File: src/rtl/mem_arb_pkg.sv
// rtl/mem_arb_pkg.sv - shared state encodings, requester IDs and default widths for mem_arbiter
package mem_arb_pkg;

  localparam int ADDR_W_DEF = 32;
  localparam int DATA_W_DEF = 32;

  typedef enum logic [1:0] {
    IDLE  = 2'd0,
    ISSUE = 2'd1,
    WAIT  = 2'd2
  } state_t;

  localparam logic REQ_CORE   = 1'b0;
  localparam logic REQ_LOADER = 1'b1;

endpackage

File: src/rtl/rr_arbiter_2.sv
// rtl/rr_arbiter_2.sv - two-way one-hot grant; round-robin when MEM_ARB_RR_EN is defined,
// fixed priority (requester 0 wins) otherwise
module rr_arbiter_2
  import mem_arb_pkg::*;
(
  input  logic [1:0] i_valid,
  input  logic       i_last,
  input  logic       i_en,
  output logic [1:0] o_grant
);

  logic [1:0] w_grant;

`ifdef MEM_ARB_RR_EN
  always_comb begin
    w_grant = i_valid;
    // On contention the requester that was not granted last time wins.
    if (i_valid == 2'b11) begin
      w_grant = (i_last == REQ_CORE) ? 2'b10 : 2'b01;
    end
  end
`else
  logic w_unused_last;
  assign w_unused_last = i_last;

  always_comb begin
    w_grant = 2'b00;
    if (i_valid[0]) begin
      w_grant = 2'b01;
    end else if (i_valid[1]) begin
      w_grant = 2'b10;
    end
  end
`endif

  assign o_grant = i_en ? w_grant : 2'b00;

endmodule

File: src/rtl/mem_arbiter.sv
// rtl/mem_arbiter.sv - core/loader arbiter over one synchronous-read memory, 3-cycle access;
// grant policy selected by MEM_ARB_RR_EN
module mem_arbiter
  import mem_arb_pkg::*;
#(
  parameter int ADDR_W = ADDR_W_DEF,
  parameter int DATA_W = DATA_W_DEF
) (
  input  logic              i_clk,
  input  logic              i_rst,
  input  logic              i_r0_req_valid,
  output logic              o_r0_req_ready,
  input  logic              i_r0_req_we,
  input  logic [ADDR_W-1:0] i_r0_req_addr,
  input  logic [DATA_W-1:0] i_r0_req_wdata,
  output logic              o_r0_rsp_valid,
  output logic [DATA_W-1:0] o_r0_rsp_rdata,
  input  logic              i_r1_req_valid,
  output logic              o_r1_req_ready,
  input  logic              i_r1_req_we,
  input  logic [ADDR_W-1:0] i_r1_req_addr,
  input  logic [DATA_W-1:0] i_r1_req_wdata,
  output logic              o_r1_rsp_valid,
  output logic [DATA_W-1:0] o_r1_rsp_rdata,
  output logic              o_mem_en,
  output logic              o_mem_we,
  output logic [ADDR_W-1:0] o_mem_addr,
  output logic [DATA_W-1:0] o_mem_wdata,
  input  logic [DATA_W-1:0] i_mem_rdata
);

  state_t            r_state;
  logic              r_owner;
  logic              r_we;
  logic              r_last;
  logic [ADDR_W-1:0] r_addr;
  logic [DATA_W-1:0] r_wdata;
  logic              r_mem_en;
  logic              r_mem_we;
  logic              r_rsp0;
  logic              r_rsp1;
  logic [DATA_W-1:0] r_rdata0;
  logic [DATA_W-1:0] r_rdata1;

  logic [1:0]        w_grant;
  logic              w_arb_en;
  logic              w_accept;
  logic              w_sel;
  logic              w_sel_we;
  logic [ADDR_W-1:0] w_sel_addr;
  logic [DATA_W-1:0] w_sel_wdata;
  logic [DATA_W-1:0] w_rsp_data;

  // Ready is suppressed while reset is held so nothing is accepted during reset.
  assign w_arb_en = (r_state == IDLE) && i_rst;

  rr_arbiter_2 u_arb (
    .i_valid ({i_r1_req_valid, i_r0_req_valid}),
    .i_last  (r_last),
    .i_en    (w_arb_en),
    .o_grant (w_grant)
  );

  assign w_accept    = |w_grant;
  assign w_sel       = w_grant[1];
  assign w_sel_we    = w_sel ? i_r1_req_we    : i_r0_req_we;
  assign w_sel_addr  = w_sel ? i_r1_req_addr  : i_r0_req_addr;
  assign w_sel_wdata = w_sel ? i_r1_req_wdata : i_r0_req_wdata;

  always_ff @(posedge i_clk or negedge i_rst) begin
    if (!i_rst) begin
      r_state  <= IDLE;
      r_owner  <= REQ_CORE;
      r_we     <= 1'b0;
      r_last   <= REQ_LOADER;
      r_addr   <= '0;
      r_wdata  <= '0;
      r_mem_en <= 1'b0;
      r_mem_we <= 1'b0;
      r_rsp0   <= 1'b0;
      r_rsp1   <= 1'b0;
      r_rdata0 <= '0;
      r_rdata1 <= '0;
    end else begin
      r_rsp0 <= 1'b0;
      r_rsp1 <= 1'b0;
      case (r_state)
        IDLE: begin
          if (w_accept) begin
            r_owner  <= w_sel;
            r_last   <= w_sel;
            r_we     <= w_sel_we;
            r_addr   <= w_sel_addr;
            r_wdata  <= w_sel_wdata;
            r_mem_en <= 1'b1;
            r_mem_we <= w_sel_we;
            r_state  <= ISSUE;
          end
        end
        ISSUE: begin
          r_mem_en <= 1'b0;
          r_mem_we <= 1'b0;
          r_rsp0   <= (r_owner == REQ_CORE);
          r_rsp1   <= (r_owner == REQ_LOADER);
          r_state  <= WAIT;
        end
        WAIT: begin
          if (r_rsp0) r_rdata0 <= w_rsp_data;
          if (r_rsp1) r_rdata1 <= w_rsp_data;
          r_state <= IDLE;
        end
        default: r_state <= IDLE;
      endcase
    end
  end

  // Memory data only arrives during WAIT, so it is forwarded while the pulse is up and held afterwards.
  assign w_rsp_data = r_we ? '0 : i_mem_rdata;

  assign o_r0_req_ready = w_grant[0];
  assign o_r1_req_ready = w_grant[1];
  assign o_r0_rsp_valid = r_rsp0;
  assign o_r1_rsp_valid = r_rsp1;
  assign o_r0_rsp_rdata = r_rsp0 ? w_rsp_data : r_rdata0;
  assign o_r1_rsp_rdata = r_rsp1 ? w_rsp_data : r_rdata1;
  assign o_mem_en       = r_mem_en;
  assign o_mem_we       = r_mem_we;
  assign o_mem_addr     = r_addr;
  assign o_mem_wdata    = r_wdata;

endmodule

File: config.mk
export PLATFORM = ihp-sg13g2
export DESIGN_NAME = mem_arbiter
export DESIGN_NICKNAME = d
export VERILOG_FILES = /design/src/rtl/mem_arb_pkg.sv /design/src/rtl/rr_arbiter_2.sv /design/src/rtl/mem_arbiter.sv
export SDC_FILE = /design/constraint.sdc
export NUM_CORES = 1
export LEC_CHECK = 0
export BUFFER_PORTS_ARGS = -buffer_cell sg13g2_buf_1
export CORE_UTILIZATION = 35
export DETAILED_ROUTE_END_ITERATION = 12
export PLACE_DENSITY = 0.66
export SYNTH_ARGS = -nofsm -noshare
export SYNTH_HDL_FRONTEND = slang
export SYNTH_SLANG_ARGS = --single-unit
export TNS_END_PERCENT = 100
File: constraint.sdc
create_clock -name i_clk -period 1.15 [get_ports i_clk]
set_clock_uncertainty 0.15 [all_clocks]
set_input_delay 0.23 -clock i_clk [delete_from_list [all_inputs] [get_ports i_clk]]
set_output_delay 0.23 -clock i_clk [all_outputs]
set_load 0.03 [all_outputs]
# Word-level counts from Yosys, hierarchy flattened

Index checks and enable logic that the tools add are counted.

Register bits: 136
Word-level logic and storage cells: 38
Output and inout port bits: 134
Bits of input ports: 166

Reduce and logical (&&, ||, !) cells: 6
Bitwise gates (word level): 1
Eq/ne operators: 3
Multiplexer cells: 17

Operator list:

| cell                                                                  | count |
|---|---|
| 32-bit 2-to-1 mux                                                     | 5 |
| 2-bit 2-to-1 mux                                                      | 4 |
| 1-bit 2-to-1 mux                                                      | 5 |
| 1-bit case mux with 2 select lines                                    | 2 |
| 2-bit case mux with 2 select lines                                    | 1 |
| 2-bit AND reduction                                                   | 2 |
| 2-bit by 1-bit equality test with 1-bit output, second input constant | 1 |
| 2-bit equality test, second input constant                            | 1 |
| 2-bit logical NOT                                                     | 1 |
| 2-bit inequality test, second input constant                          | 1 |
| 2-bit nonzero test                                                    | 1 |
| 2-bit OR reduction                                                    | 1 |
| 1-bit logical AND                                                     | 1 |
| 1-bit NOT                                                             | 1 |

# Depth between registers and ports, before layout

Gate-level depths: netlist of the first run.

Depth in word-level cells: 6
Mapped depth: 7
Mapped depth without buffers: 4

# Modules after synthesis

Synthesis of the first run repeated with hierarchy kept, for this count alone.

Cell total of the unflattened synthesis: 593
Area, all modules: 12630.0 um2

By module, submodules not included:

| module       | area an instance (um2) | cells an instance | times used | seq. area each (um2) |
|---|---|---|---|---|
| mem_arbiter  | 12599.2                | 590               | 1          | 6711.5 |
| rr_arbiter_2 | 30.8                   | 3                 | 1          | 0.0 |

# Worst setup path after synthesis of the first run

No wires, ideal clock.

Path type: register to register
Start point: reg r_rsp0, in the netlist o_r0_rsp_valid
End point: reg r_rdata0[10]
Cell stages (with the launch flop): 5
Path slack: -45 ps
Buffers on the path: 2
Arrival time: 923 ps
Data required time: 877 ps
Clock period less this slack: 1195 ps
Setup time: 123 ps
Cell sequence: dfrbpq_1 -> buf_2 -> buf_2 -> mux2_1 -> mux2_1

Word-level cells in the longest chain between the ends: 1

Ends and longest elaborated chain:

| item                     | RTL line           | source |
|---|---|---|
| start: declaration       | mem_arbiter.sv:40  | `logic r_rsp0;` |
| start signal: assignment | mem_arbiter.sv:103 | `r_rsp0 <= (r_owner == REQ_CORE);` |
| 32-bit 2-to-1 mux        | -                  |  |
| net o_r0_rsp_rdata[10]   | mem_arbiter.sv:17  | `output logic [DATA_W-1:0] o_r0_rsp_rdata,` |
| end signal: assignment   | mem_arbiter.sv:108 | `if (r_rsp0) r_rdata0 <= w_rsp_data;` |
| end: declaration         | mem_arbiter.sv:42  | `logic [DATA_W-1:0] r_rdata0;` |

The timed path passes the listed nets, and every way through them passes these cells.
A chain may end at the register's enable or synchronous reset.

# Final worst setup path of the first run

Start point: reg r_we
End point: out o_r0_rsp_rdata[31]

Word-level cells in the longest chain between the ends: 2

Ends and longest elaborated chain:

| item                     | RTL line           | source |
|---|---|---|
| start: declaration       | mem_arbiter.sv:34  | `logic r_we;` |
| start signal: assignment | mem_arbiter.sv:92  | `r_we <= w_sel_we;` |
| 32-bit 2-to-1 mux        | mem_arbiter.sv:118 | `assign w_rsp_data = r_we ? '0 : i_mem_rdata;` |
| 32-bit 2-to-1 mux        | -                  |  |
| end: declaration         | mem_arbiter.sv:17  |  |

No other way between the ends.

==> summary.txt, run 1 <==
Floorplanning
  • Area of the placeable core: roughly 33,000 um^2
  • Taps Inserted: 0
  • Total die area: slightly below 50,000 um^2
  • Starting density of the core: approximately 36%
  • Die width: ~220 um
  • Floorplan row count: 48
  • Die height: roughly 220 um
  • Count of pins on the block boundary: 300

Routing
  • Number of detailed-route iterations in the first pass: 6
  • Detail-routed net length per standard cell: 37.0 um
  • Vias after detailed routing: 7,459
  • DRC Markers: 0
  • Detail Route Antenna Nets: 0
  • Drt total wl: ~45,000 um
  • Vias per inst: ~6.1
  • Number of violations reported at the end of detailed-routing iteration 0: approximately 600

Flow run
  • Number of maximum-capacitance constraint violations: 0

Placed design
  • DP HPWL: between 20,000 and 25,000 um
  • RD Place Congestion: 0.635
  • DP Area: between 10,000 and 15,000 um^2
  • Port Buffer Count: roughly 300
  • Setup slack after placement: -101 ps

Timing
  • Final Max Slew Viols: 0
  • Final Setup Violations: between 100 and 150
  • Worst Tran Pin Value: about 260 ps
  • Slew Limit Headroom: between 80% and 90%
  • Number of max-fanout violations in the final report: 1
  • Worst Slack Setup Final: -338 ps
  • Fmax achieved: 672 MHz
  • Period minus WS final: about 1500 ps
  • Ratio of final minimum period to clock period: 129%
  • Final-report hold violation count: 0
  • Unrepaired setup endpoints after global routing: yes
  • WHS: roughly 110 ps

Power
  • Internal power: 16.5 mW
  • Clock share of power: 26.7%
  • Net Sw Frac: about a quarter
  • Overall power of the completed layout: ~22 mW
  • Sequential share of power: 39.1%
  • Worst IR Drop VDD: approximately 11,000 uV
  • Leakage Power: 1040 nW
  • P per Cell Area: around 1000 nW/um^2
  • Gate power share: roughly 34%
  • Switching pwr: approximately 5.7 mW

Layout
  • Final cell area excluding filler cells: 22,100 um^2
  • Filler Cells Inserted: between 1,000 and 1,500
  • Area growth from synthesis to layout: 85.7%
  • Proportion of layout cells with a drive suffix above 1: about 28%
  • Net count of the finished layout: ~1,400
  • Antenna Cells: 0

Critical path
  • Worst setup slack for register-to-register paths: -100 ps
  • Capturing instance or port of the critical path: o_r0_rsp_rdata[31]
  • Reg2reg end: o_mem_wdata[28]$_DFFE_PN0P_
  • Worst endpoint data arrival time: ~1100 ps
  • Reg-to-reg critical path startpoint: r_state[1]$_DFFE_PN0P_
  • Startpoint type of the worst setup path: flop
  • Maximum fanout along the worst path: 8
  • Required time reported for the critical path endpoint: between 700 and 800 ps
  • Worst setup path startpoint: r_we$_DFFE_PN0P_
  • Crit path capture type: output port
  • Worst r2r path cells: 7
  • Critical path class: reg -> out

Status
  • Outcome: finished, violations left
  • Failing checks: fanout limit, setup timing

CTS
  • Clock insertion delay at the later pin of the skew report: roughly 360 ps
  • # H-tree levels: 5
  • Clock tree from TritonCTS: done
  • CTS max path bufs: 3
  • Clock-pin slew on the worst setup and hold paths: 20 ps
  • Clock Sinks: between 100 and 150
  • Number of CTS-inserted buffers: 49
  • Root buffer cell: buf_8

Logic synthesis
  • Post-synthesis cell count: around 550
  • Flip-flop and latch count after synthesis: 136
  • Post-synth net total: around 720
  • Mean Syn Cell Area: about 22 um^2
  • Area of the mapped netlist: roughly 12,000 um^2
  • Number of unique standard cell types used by synthesis: 21
  • Yosys warning total: 1
  • Post-synthesis sequential area ratio: 56.1%

GRT
  • Largest net degree at the start of global routing: 17
  • Gr usage total: between 10 and 15%
  • Antenna violations before repair: 0
  • Wire length of the first global-routing pass: 59,900 um
  • Overflow left after global routing: 0
  • Via count of the first global-routing pass: approximately 7,600

Worst hold path
  • Worst min-delay path class: reg -> reg
layout by cell type (no fill, tap or decap), drive strengths merged:
cell type and n:
a21o 1, a21oi 2, a22oi 65, and3 1, and4 1, buf 569, dfrbpq 136, dlygate4sd3 131
inv 77, mux2 128, nand2 1, nand2b 1, nand3 2, nor2 3, nor2b 33, o21ai 66
or2 1
critical path: stages, from the launching register on:
cell	delay [ps]
dfrbpq_2	200
buf_8	100
buf_2	90
nor2b_2	80
mux2_1	160
buf_8	110
power groups by stage:
stage,Combinational (mW),Sequential (mW),Clock (mW)
3_5_place_dp,4.79,8.60,0
4_1_cts,6.70,8.58,5.91
2_1_floorplan,2.62,9.02,0
3_3_place_gp,4.75,8.59,0
6_report,7.62,8.68,5.93
5_1_grt,7.95,8.76,6.22
registers in the layout (all words and copies together) (netlist names), 2 cells and up:
name	flops
r_state	2
o_mem_addr	32
o_mem_wdata	32
r_rdata0	32
r_rdata1	32
stage by stage:
stage / TNS, ps / std cells / util (%)
after floorplan: -1380 / 552 / -
final: -20140 / 1218 / 66.1
after detailed placement: -8860 / 962 / 44.9
after CTS: -20200 / 1183 / 62.4
after global routing: -26840 / 1218 / 66.1
after global placement: -8380 / 962 / 44.9
metal layers:
layer,track usage [%],routed length [um],share of wire (%),vias to the layer above
Metal1,-,-,-,3383
Metal2,26.4,21700,48,3539
Metal3,17.3,18900,42,503
Metal4,2.07,4280,9.5,34
Metal5,0.0509,223,0.49,-
how the worst min path moves through the flow:
stage	start	end	slack (ps)	depth (start not counted)
after floorplan	r_owner$_DFFE_PN0P_	o_r0_rsp_valid$_DFF_PN0_	80	1
after global placement	r_owner$_DFFE_PN0P_	o_r0_rsp_valid$_DFF_PN0_	90	1
after detailed placement	r_owner$_DFFE_PN0P_	o_r0_rsp_valid$_DFF_PN0_	90	1
after CTS	i_rst	o_mem_addr[10]$_DFFE_PN0P_	40	2
after global routing	i_mem_rdata[25]	r_rdata1[25]$_DFFE_PN0P_	80	4
final	r_owner$_DFFE_PN0P_	o_r0_rsp_valid$_DFF_PN0_	110	1
cell type report:
type                            instances  area [um^2]  share of cell area, %
Sequential cell                       136         6670                   30.2
Inverter                               69          377                   1.71
Multi-Input combinational cell        305         4270                   19.4
Timing Repair Buffer                  651         9200                   41.7
Clock buffer                           49         1500                   6.82
Clock inverter                          8         43.5                  0.197
kinds of logic (layout without fill, tap and decap cells):
kind of cell           Yosys count  after routing  share of synthesized area [%]
muxes                          128            128                           19.5
buffers and inverters          111            777                           9.82
DFF                            136            136                           56.1
AOI/OAI and AO/OA              134            134                           11.2
and+or+nand+nor                 43             43                           3.33
synth_stat cells:
| master | count | share of area, % |
|---|---|---|
| dfrbpq_1 | 136 | 56 |
| mux2_1 | 128 | 20 |
| inv_1 | 68 | 3.1 |
| o21ai_1 | 66 | 5.0 |
| a22oi_1 | 65 | 5.9 |
| nor2b_1 | 33 | 2.5 |
| buf_2 | 21 | 1.6 |
| buf_8 | 12 | 2.4 |
| buf_16 | 6 | 2.3 |
| buf_4 | 3 | 0.37 |
| a21oi_1 | 2 | 0.15 |
| nand3_1 | 2 | 0.15 |
| nor2_1 | 2 | 0.12 |
| a21o_1 | 1 | 0.11 |
| and3_1 | 1 | 0.11 |
| and4_1 | 1 | 0.12 |
| inv_2 | 1 | 0.061 |
| nand2_1 | 1 | 0.061 |
| nand2b_1 | 1 | 0.076 |
| nor2_2 | 1 | 0.092 |
| or2_1 | 1 | 0.076 |
timing repair:
item / in CTS / in global routing
setup endpoints to repair: 130 / 173
endpoints found under the hold margin: 67 / 0
hold buffers: 131 / 0
pin swaps: 43 / 18
gates resized for setup: 302 / 128
setup buffers: 33 / 50
Power figures use the tool's default switching activity.
==> inputs of run 2 (changes only) <==
--- a/config.mk
+++ b/config.mk
@@ -8,7 +8,9 @@
 export BUFFER_PORTS_ARGS = -buffer_cell sg13g2_buf_1
 export CORE_UTILIZATION = 35
 export DETAILED_ROUTE_END_ITERATION = 12
+export GPL_ROUTABILITY_DRIVEN = 0
 export PLACE_DENSITY = 0.66
+export SETUP_SLACK_MARGIN = 0.1
 export SYNTH_ARGS = -nofsm -noshare
 export SYNTH_HDL_FRONTEND = slang
 export SYNTH_SLANG_ARGS = --single-unit
==> summary.txt, run 2 (same netlist as run 1, synthesis figures left out) <==
Floorplanning
  • Die height: between 200 and 250 um
  • Floorplan row count: 48
  • Area of the placeable core: 33,400 um^2
  • Die width: 219 um
  • Count of pins on the block boundary: 300
  • Starting density of the core: 35.6%
  • Total die area: roughly 48,000 um^2
  • Taps Inserted: 0

CTS
  • Clock tree from TritonCTS: done
  • CTS max path bufs: 3
  • Number of CTS-inserted buffers: just under 50
  • Clock insertion delay at the later pin of the skew report: between 300 and 400 ps
  • Clock-pin slew on the worst setup and hold paths: about 30 ps
  • # H-tree levels: 5
  • Root buffer cell: buf_8
  • Clock Sinks: ~140

Status
  • Outcome: finished, violations left
  • Failing checks: fanout limit, setup timing

Power
  • Net Sw Frac: about 26%
  • Leakage Power: 978 nW
  • P per Cell Area: about 1000 nW/um^2
  • Gate power share: 36.7%
  • Clock share of power: between 20% and 30%
  • Internal power: around 17 mW
  • Worst IR Drop VDD: roughly 13,000 uV
  • Overall power of the completed layout: approximately 24 mW
  • Sequential share of power: a little under two fifths
  • Switching pwr: about 6 mW

Routing
  • Number of violations reported at the end of detailed-routing iteration 0: 600
  • Vias after detailed routing: about 8,000
  • Drt total wl: approximately 49,000 um
  • Detail Route Antenna Nets: 0
  • Vias per inst: around 6.2
  • DRC Markers: 0
  • Detail-routed net length per standard cell: 38.5 um
  • Number of detailed-route iterations in the first pass: 5

Timing
  • Slew Limit Headroom: 90.1%
  • Fmax achieved: 666 MHz
  • Worst Slack Setup Final: -353 ps
  • Ratio of final minimum period to clock period: 131%
  • Final Setup Violations: about 140
  • Final-report hold violation count: 0
  • Worst Tran Pin Value: about 250 ps
  • Final Max Slew Viols: 0
  • Unrepaired setup endpoints after global routing: yes
  • Number of max-fanout violations in the final report: 1
  • Period minus WS final: 1500 ps
  • WHS: roughly 120 ps

Worst hold path
  • Hold Crit Endpoint: o_r0_rsp_valid$_DFF_PN0_
  • Worst min-delay path class: reg -> reg
  • Hold path cells: 1
  • Worst min-delay path startpoint: r_owner$_DFFE_PN0P_

Critical path
  • Critical path class: reg -> out
  • Crit path capture type: output port
  • Worst r2r path cells: 9
  • Startpoint type of the worst setup path: flop
  • Worst endpoint data arrival time: around 1100 ps
  • Worst setup path startpoint: r_we$_DFFE_PN0P_
  • Reg2reg end: o_mem_wdata[14]$_DFFE_PN0P_
  • Required time reported for the critical path endpoint: 770 ps
  • Reg-to-reg critical path startpoint: r_state[0]$_DFFE_PN0P_
  • Worst setup slack for register-to-register paths: -240 ps
  • Maximum fanout along the worst path: 8

Flow run
  • Number of maximum-capacitance constraint violations: 0

GRT
  • Largest net degree at the start of global routing: 17
  • Antenna violations before repair: 0
  • Wire length of the first global-routing pass: slightly above 60,000 um
  • Via count of the first global-routing pass: ~7,700
  • Overflow left after global routing: 0
  • Gr usage total: a little under an eighth

Layout
  • Most common cell after layout, fill and taps aside: buf_1
  • Area growth from synthesis to layout: 101%
  • Net count of the finished layout: about 1,400
  • Most frequent cells in the layout: 345 x buf_1, 187 x buf_8, 131 x dlygate4sd3_1
  • Filler Cells Inserted: roughly 1,100
  • Antenna Cells: 0
  • Final cell area excluding filler cells: around 24,000 um^2
  • Proportion of layout cells with a drive suffix above 1: between 30% and 40%

Placed design
  • Port Buffer Count: approximately 300
  • DP HPWL: roughly 24,000 um
  • DP Area: roughly 15,000 um^2
run 2: how the worst max path moves through the flow:
stage	to	cells after the start	slack [ps]
2_1_floorplan	r_rdata0[11]$_DFFE_PN0P_	4	80
3_3_place_gp	o_mem_addr[18]$_DFFE_PN0P_	6	-100
4_1_cts	o_r1_rsp_rdata[31]	6	-390
5_1_grt	o_r1_rsp_rdata[31]	6	-440
3_5_place_dp	o_r1_rsp_rdata[18]	5	-210
6_report	o_r1_rsp_rdata[31]	6	-350
run 2: what timing repair did:
action / 4_1_cts / 5_1_grt
pin swaps: 14 / 56
hold endpoints to repair: 67 / 0
setup buffers: 31 / 85
hold buffers: 131 / 0
resized for setup: 462 / 159
endpoints found under the setup margin: 259 / 262
run 2: through the flow:
stage                     util [%]  worst slack [ps]  setup TNS, ps  cells
after floorplan                  -              83.1              0    552
after global placement        46.4             -98.6          -4680    976
after detailed placement      46.5              -211         -11940    981
after CTS                     65.3              -388         -23960   1201
after global routing          71.7              -437         -38340   1286
final                         71.7              -353         -29080   1286
run 2: metal layers:
metal   vias to the layer above  routed length (um)  GRT usage [%]
Metal1                     3522                   -              -
Metal2                     3851               23300           27.4
Metal3                      582               20800           18.5
Metal4                       46                4850           1.31
Metal5                        -                 522          0.109
run 2: area by class of cell:
type	instances	area, um^2	share of cell area (%)
clock buffers	50	1510	6.32
clock inverters	8	43.5	0.182
inverters	69	377	1.58
multi-input cells	305	4280	17.9
flip-flops and latches	136	6790	28.4
repair buffers	718	10900	45.6
run 2: power groups by stage:
stage                     sequential, mW  combinational, mW  clock [mW]
after CTS                           8.79               7.27        5.95
after global placement              8.60               4.95           0
after detailed placement            8.63               5.01           0
final                               8.92               8.66        6.01
after floorplan                     9.02               2.65           0
after global routing                9.01               9.00        6.27
run 2: worst max-delay path, cell delays in order (launching register included):
cell      delay [ps]
dfrbpq_2         200
buf_8            100
buf_16            80
buf_1             70
nor2b_2           60
mux2_1           140
buf_8            100
==> inputs of run 3 (changes only) <==
--- a/config.mk
+++ b/config.mk
@@ -9,7 +9,7 @@
 export CORE_UTILIZATION = 35
 export DETAILED_ROUTE_END_ITERATION = 12
 export GPL_ROUTABILITY_DRIVEN = 0
-export PLACE_DENSITY = 0.66
+export PLACE_DENSITY = 0.68
 export SETUP_SLACK_MARGIN = 0.1
 export SYNTH_ARGS = -nofsm -noshare
 export SYNTH_HDL_FRONTEND = slang
==> constraint.sdc (replaced) <==
create_clock -name i_clk -period 1.2 [get_ports i_clk]
set_clock_uncertainty 0.15 [all_clocks]
set_input_delay 0.24 -clock i_clk [delete_from_list [all_inputs] [get_ports i_clk]]
set_output_delay 0.24 -clock i_clk [all_outputs]
set_load 0.03 [all_outputs]
==> summary.txt, run 3 (same netlist as run 1, synthesis figures left out) <==
Timing
  • Period minus WS final: 1470 ps
  • Slew Limit Headroom: 89.5%
  • Worst Slack Setup Final: -272 ps
  • WHS: 20.9 ps
  • Fmax achieved: slightly below 700 MHz
  • Final Setup Violations: around 120
  • Unrepaired setup endpoints after global routing: yes
  • Ratio of final minimum period to clock period: 123%
  • Final-report hold violation count: 0
  • Worst Tran Pin Value: ~260 ps
  • Final Max Slew Viols: 0
  • Number of max-fanout violations in the final report: 1

CTS
  • Number of CTS-inserted buffers: 49
  • Root buffer cell: buf_8
  • # H-tree levels: 5
  • Clock insertion delay at the later pin of the skew report: about 370 ps
  • Clock Sinks: about 140
  • Clock-pin slew on the worst setup and hold paths: ~30 ps
  • Clock tree from TritonCTS: done
  • CTS max path bufs: 3

Critical path
  • Number of buffers and inverters on the critical path: 3
  • Maximum fanout along the worst path: 6
  • Cell family with the largest share of critical-path delay: buffers and inverters
  • Critical-path cell with the highest stage delay: dfrbpq_2
  • Crit path capture type: output port
  • CP Cell Sequence: buf_8 -> buf_16 -> mux2_2 -> buf_8
  • Critical path class: reg -> out
  • Delay of the slowest cell on the worst path: around 220 ps
  • Worst endpoint data arrival time: around 1100 ps
  • Required time reported for the critical path endpoint: between 800 and 900 ps
  • Crit-path most repeated cell: buf_8
  • Startpoint type of the worst setup path: flop

Routing
  • Detailed-routing wirelength on Metal2: around 23,000 um
  • Metal4 Wirelength: ~4900 um
  • Detail Route Antenna Nets: 0
  • Vias per inst: approximately 6.3
  • Detail-routed net length per standard cell: 39.2 um
  • Drt total wl: roughly 48,000 um
  • DRC Markers: 0
  • Highest layer used for signal routing: Metal5
  • Wire length on Metal3: ~19,000 um
  • Vias after detailed routing: approximately 7,700
  • Number of violations reported at the end of detailed-routing iteration 0: 646
  • Number of detailed-route iterations in the first pass: 5

Floorplanning
  • Floorplan row count: 48
  • Total die area: between 40,000 and 50,000 um^2
  • Die width: approximately 220 um
  • Starting density of the core: a little over a third
  • Taps Inserted: 0
  • Count of pins on the block boundary: 300
  • Area of the placeable core: between 30,000 and 40,000 um^2
  • Die height: about 220 um

Status
  • Outcome: finished, violations left
  • Failing checks: fanout limit, setup timing

Placed design
  • Number of placed cells counting well taps: 930
  • DP Area: 15,000 um^2
  • Port Buffer Count: ~300
  • DP HPWL: roughly 24,000 um

Power
  • P per Cell Area: 963 nW/um^2
  • Worst IR Drop VDD: 13,800 uV
  • Leakage Power: 1010 nW

Layout
  • Proportion of layout cells with a drive suffix above 1: 34.5%
  • Final cell area excluding filler cells: 23,000 um^2
  • Antenna Cells: 0
  • Most common cell after layout, fill and taps aside: buf_1
  • Area growth from synthesis to layout: 93.4%
  • Filler Cells Inserted: about 1,200
  • Finished Layout Cells: 1,216
  • Net count of the finished layout: approximately 1,400
  • Most frequent cells in the layout: 293 x buf_1, 194 x buf_8, 129 x dlygate4sd3_1

GRT
  • Gr usage total: 11.2%
  • Antenna violations before repair: 0
  • Largest net degree at the start of global routing: 17
  • Via count of the first global-routing pass: between 7,000 and 8,000
  • Wire length of the first global-routing pass: between 50,000 and 60,000 um
  • Overflow left after global routing: 0

Flow run
  • Number of maximum-capacitance constraint violations: 0

Worst hold path
  • Worst min-delay path class: in -> reg
==> run 3: cell types whose count changed in the layout (fill, tap and decap cells not counted), sizes merged <==
| cell | change |
|---|---|
| buf | -68 |
| dlygate4sd3 | -2 |
==> run 3: area by class of cell <==
| type | instances | area [um^2] | share of cell area (%) |
|---|---|---|---|
| multi-input cells | 305 | 4280 | 18.6 |
| flip-flops and latches | 136 | 6750 | 29.4 |
| clock inverters | 8 | 43.5 | 0.189 |
| repair buffers | 649 | 10000 | 43.6 |
| clock buffers | 49 | 1500 | 6.54 |
| inverters | 69 | 377 | 1.64 |
==> run 3: per-layer routing <==
layer | global-route usage (%) | vias up
Metal1 | - | 3362
Metal2 | 26.8 | 3617
Metal3 | 17.4 | 623
Metal4 | 1.57 | 60
Metal5 | 0.131 | -
==> run 3: path summary, 6_finish.rpt <==
path                                          startpoint                   endpoint  slack, ps  depth (start not counted)
worst max-delay path            o_r0_rsp_valid$_DFF_PN0_         o_r0_rsp_rdata[19]       -270                          4
worst min-delay path                         i_r1_req_we           r_we$_DFFE_PN0P_         20                          3
worst max register to register          r_we$_DFFE_PN0P_    r_rdata0[0]$_DFFE_PN0P_       -270                         12
worst min register to register       r_owner$_DFFE_PN0P_   o_r0_rsp_valid$_DFF_PN0_        110                          1
max in group asynchronous                          i_rst  o_mem_addr[5]$_DFFE_PN0P_        230                          4
min in group asynchronous                          i_rst       o_mem_en$_DFFE_PN0P_        120                          2
==> run 3: repair_timing <==
action | in CTS | in global routing
setup endpoints to repair | 235 | 226
setup buffers | 54 | 46
hold endpoints to repair | 65 | 0
gates resized for setup | 356 | 214
pin swaps | 40 | 26
hold buffers | 129 | 0
==> run 3: where the power goes <==
group          switching [mW]  total (mW)  internal [mW]
Sequential              0.587        8.50           7.91
Clock                    1.75        5.72           3.97
Combinational            3.37        7.92           4.55
Total                    5.71        22.1           16.4
==> run 3: worst register-to-register path, stage by stage, from the launching register on <==
cell,delay [ps]
dfrbpq_2,200
buf_8,90
buf_16,80
nor2b_2,70
mux2_1,150
buf_1,80
buf_1,70
buf_1,80
buf_1,70
buf_1,70
buf_1,80
buf_1,70
mux2_1,80
==> run 3: metrics by stage <==
stage               setup slack, ps  power, mW  setup TNS [ps]  util (%)
floorplan                       111       11.2               0         -
global placement              -51.6       12.7           -2730      44.9
detailed placement            -70.1       12.8           -3180      44.9
CTS                            -283       20.4          -17070      62.7
global route                   -337       22.8          -30140      68.9
finish                         -272       22.1          -21710      68.9
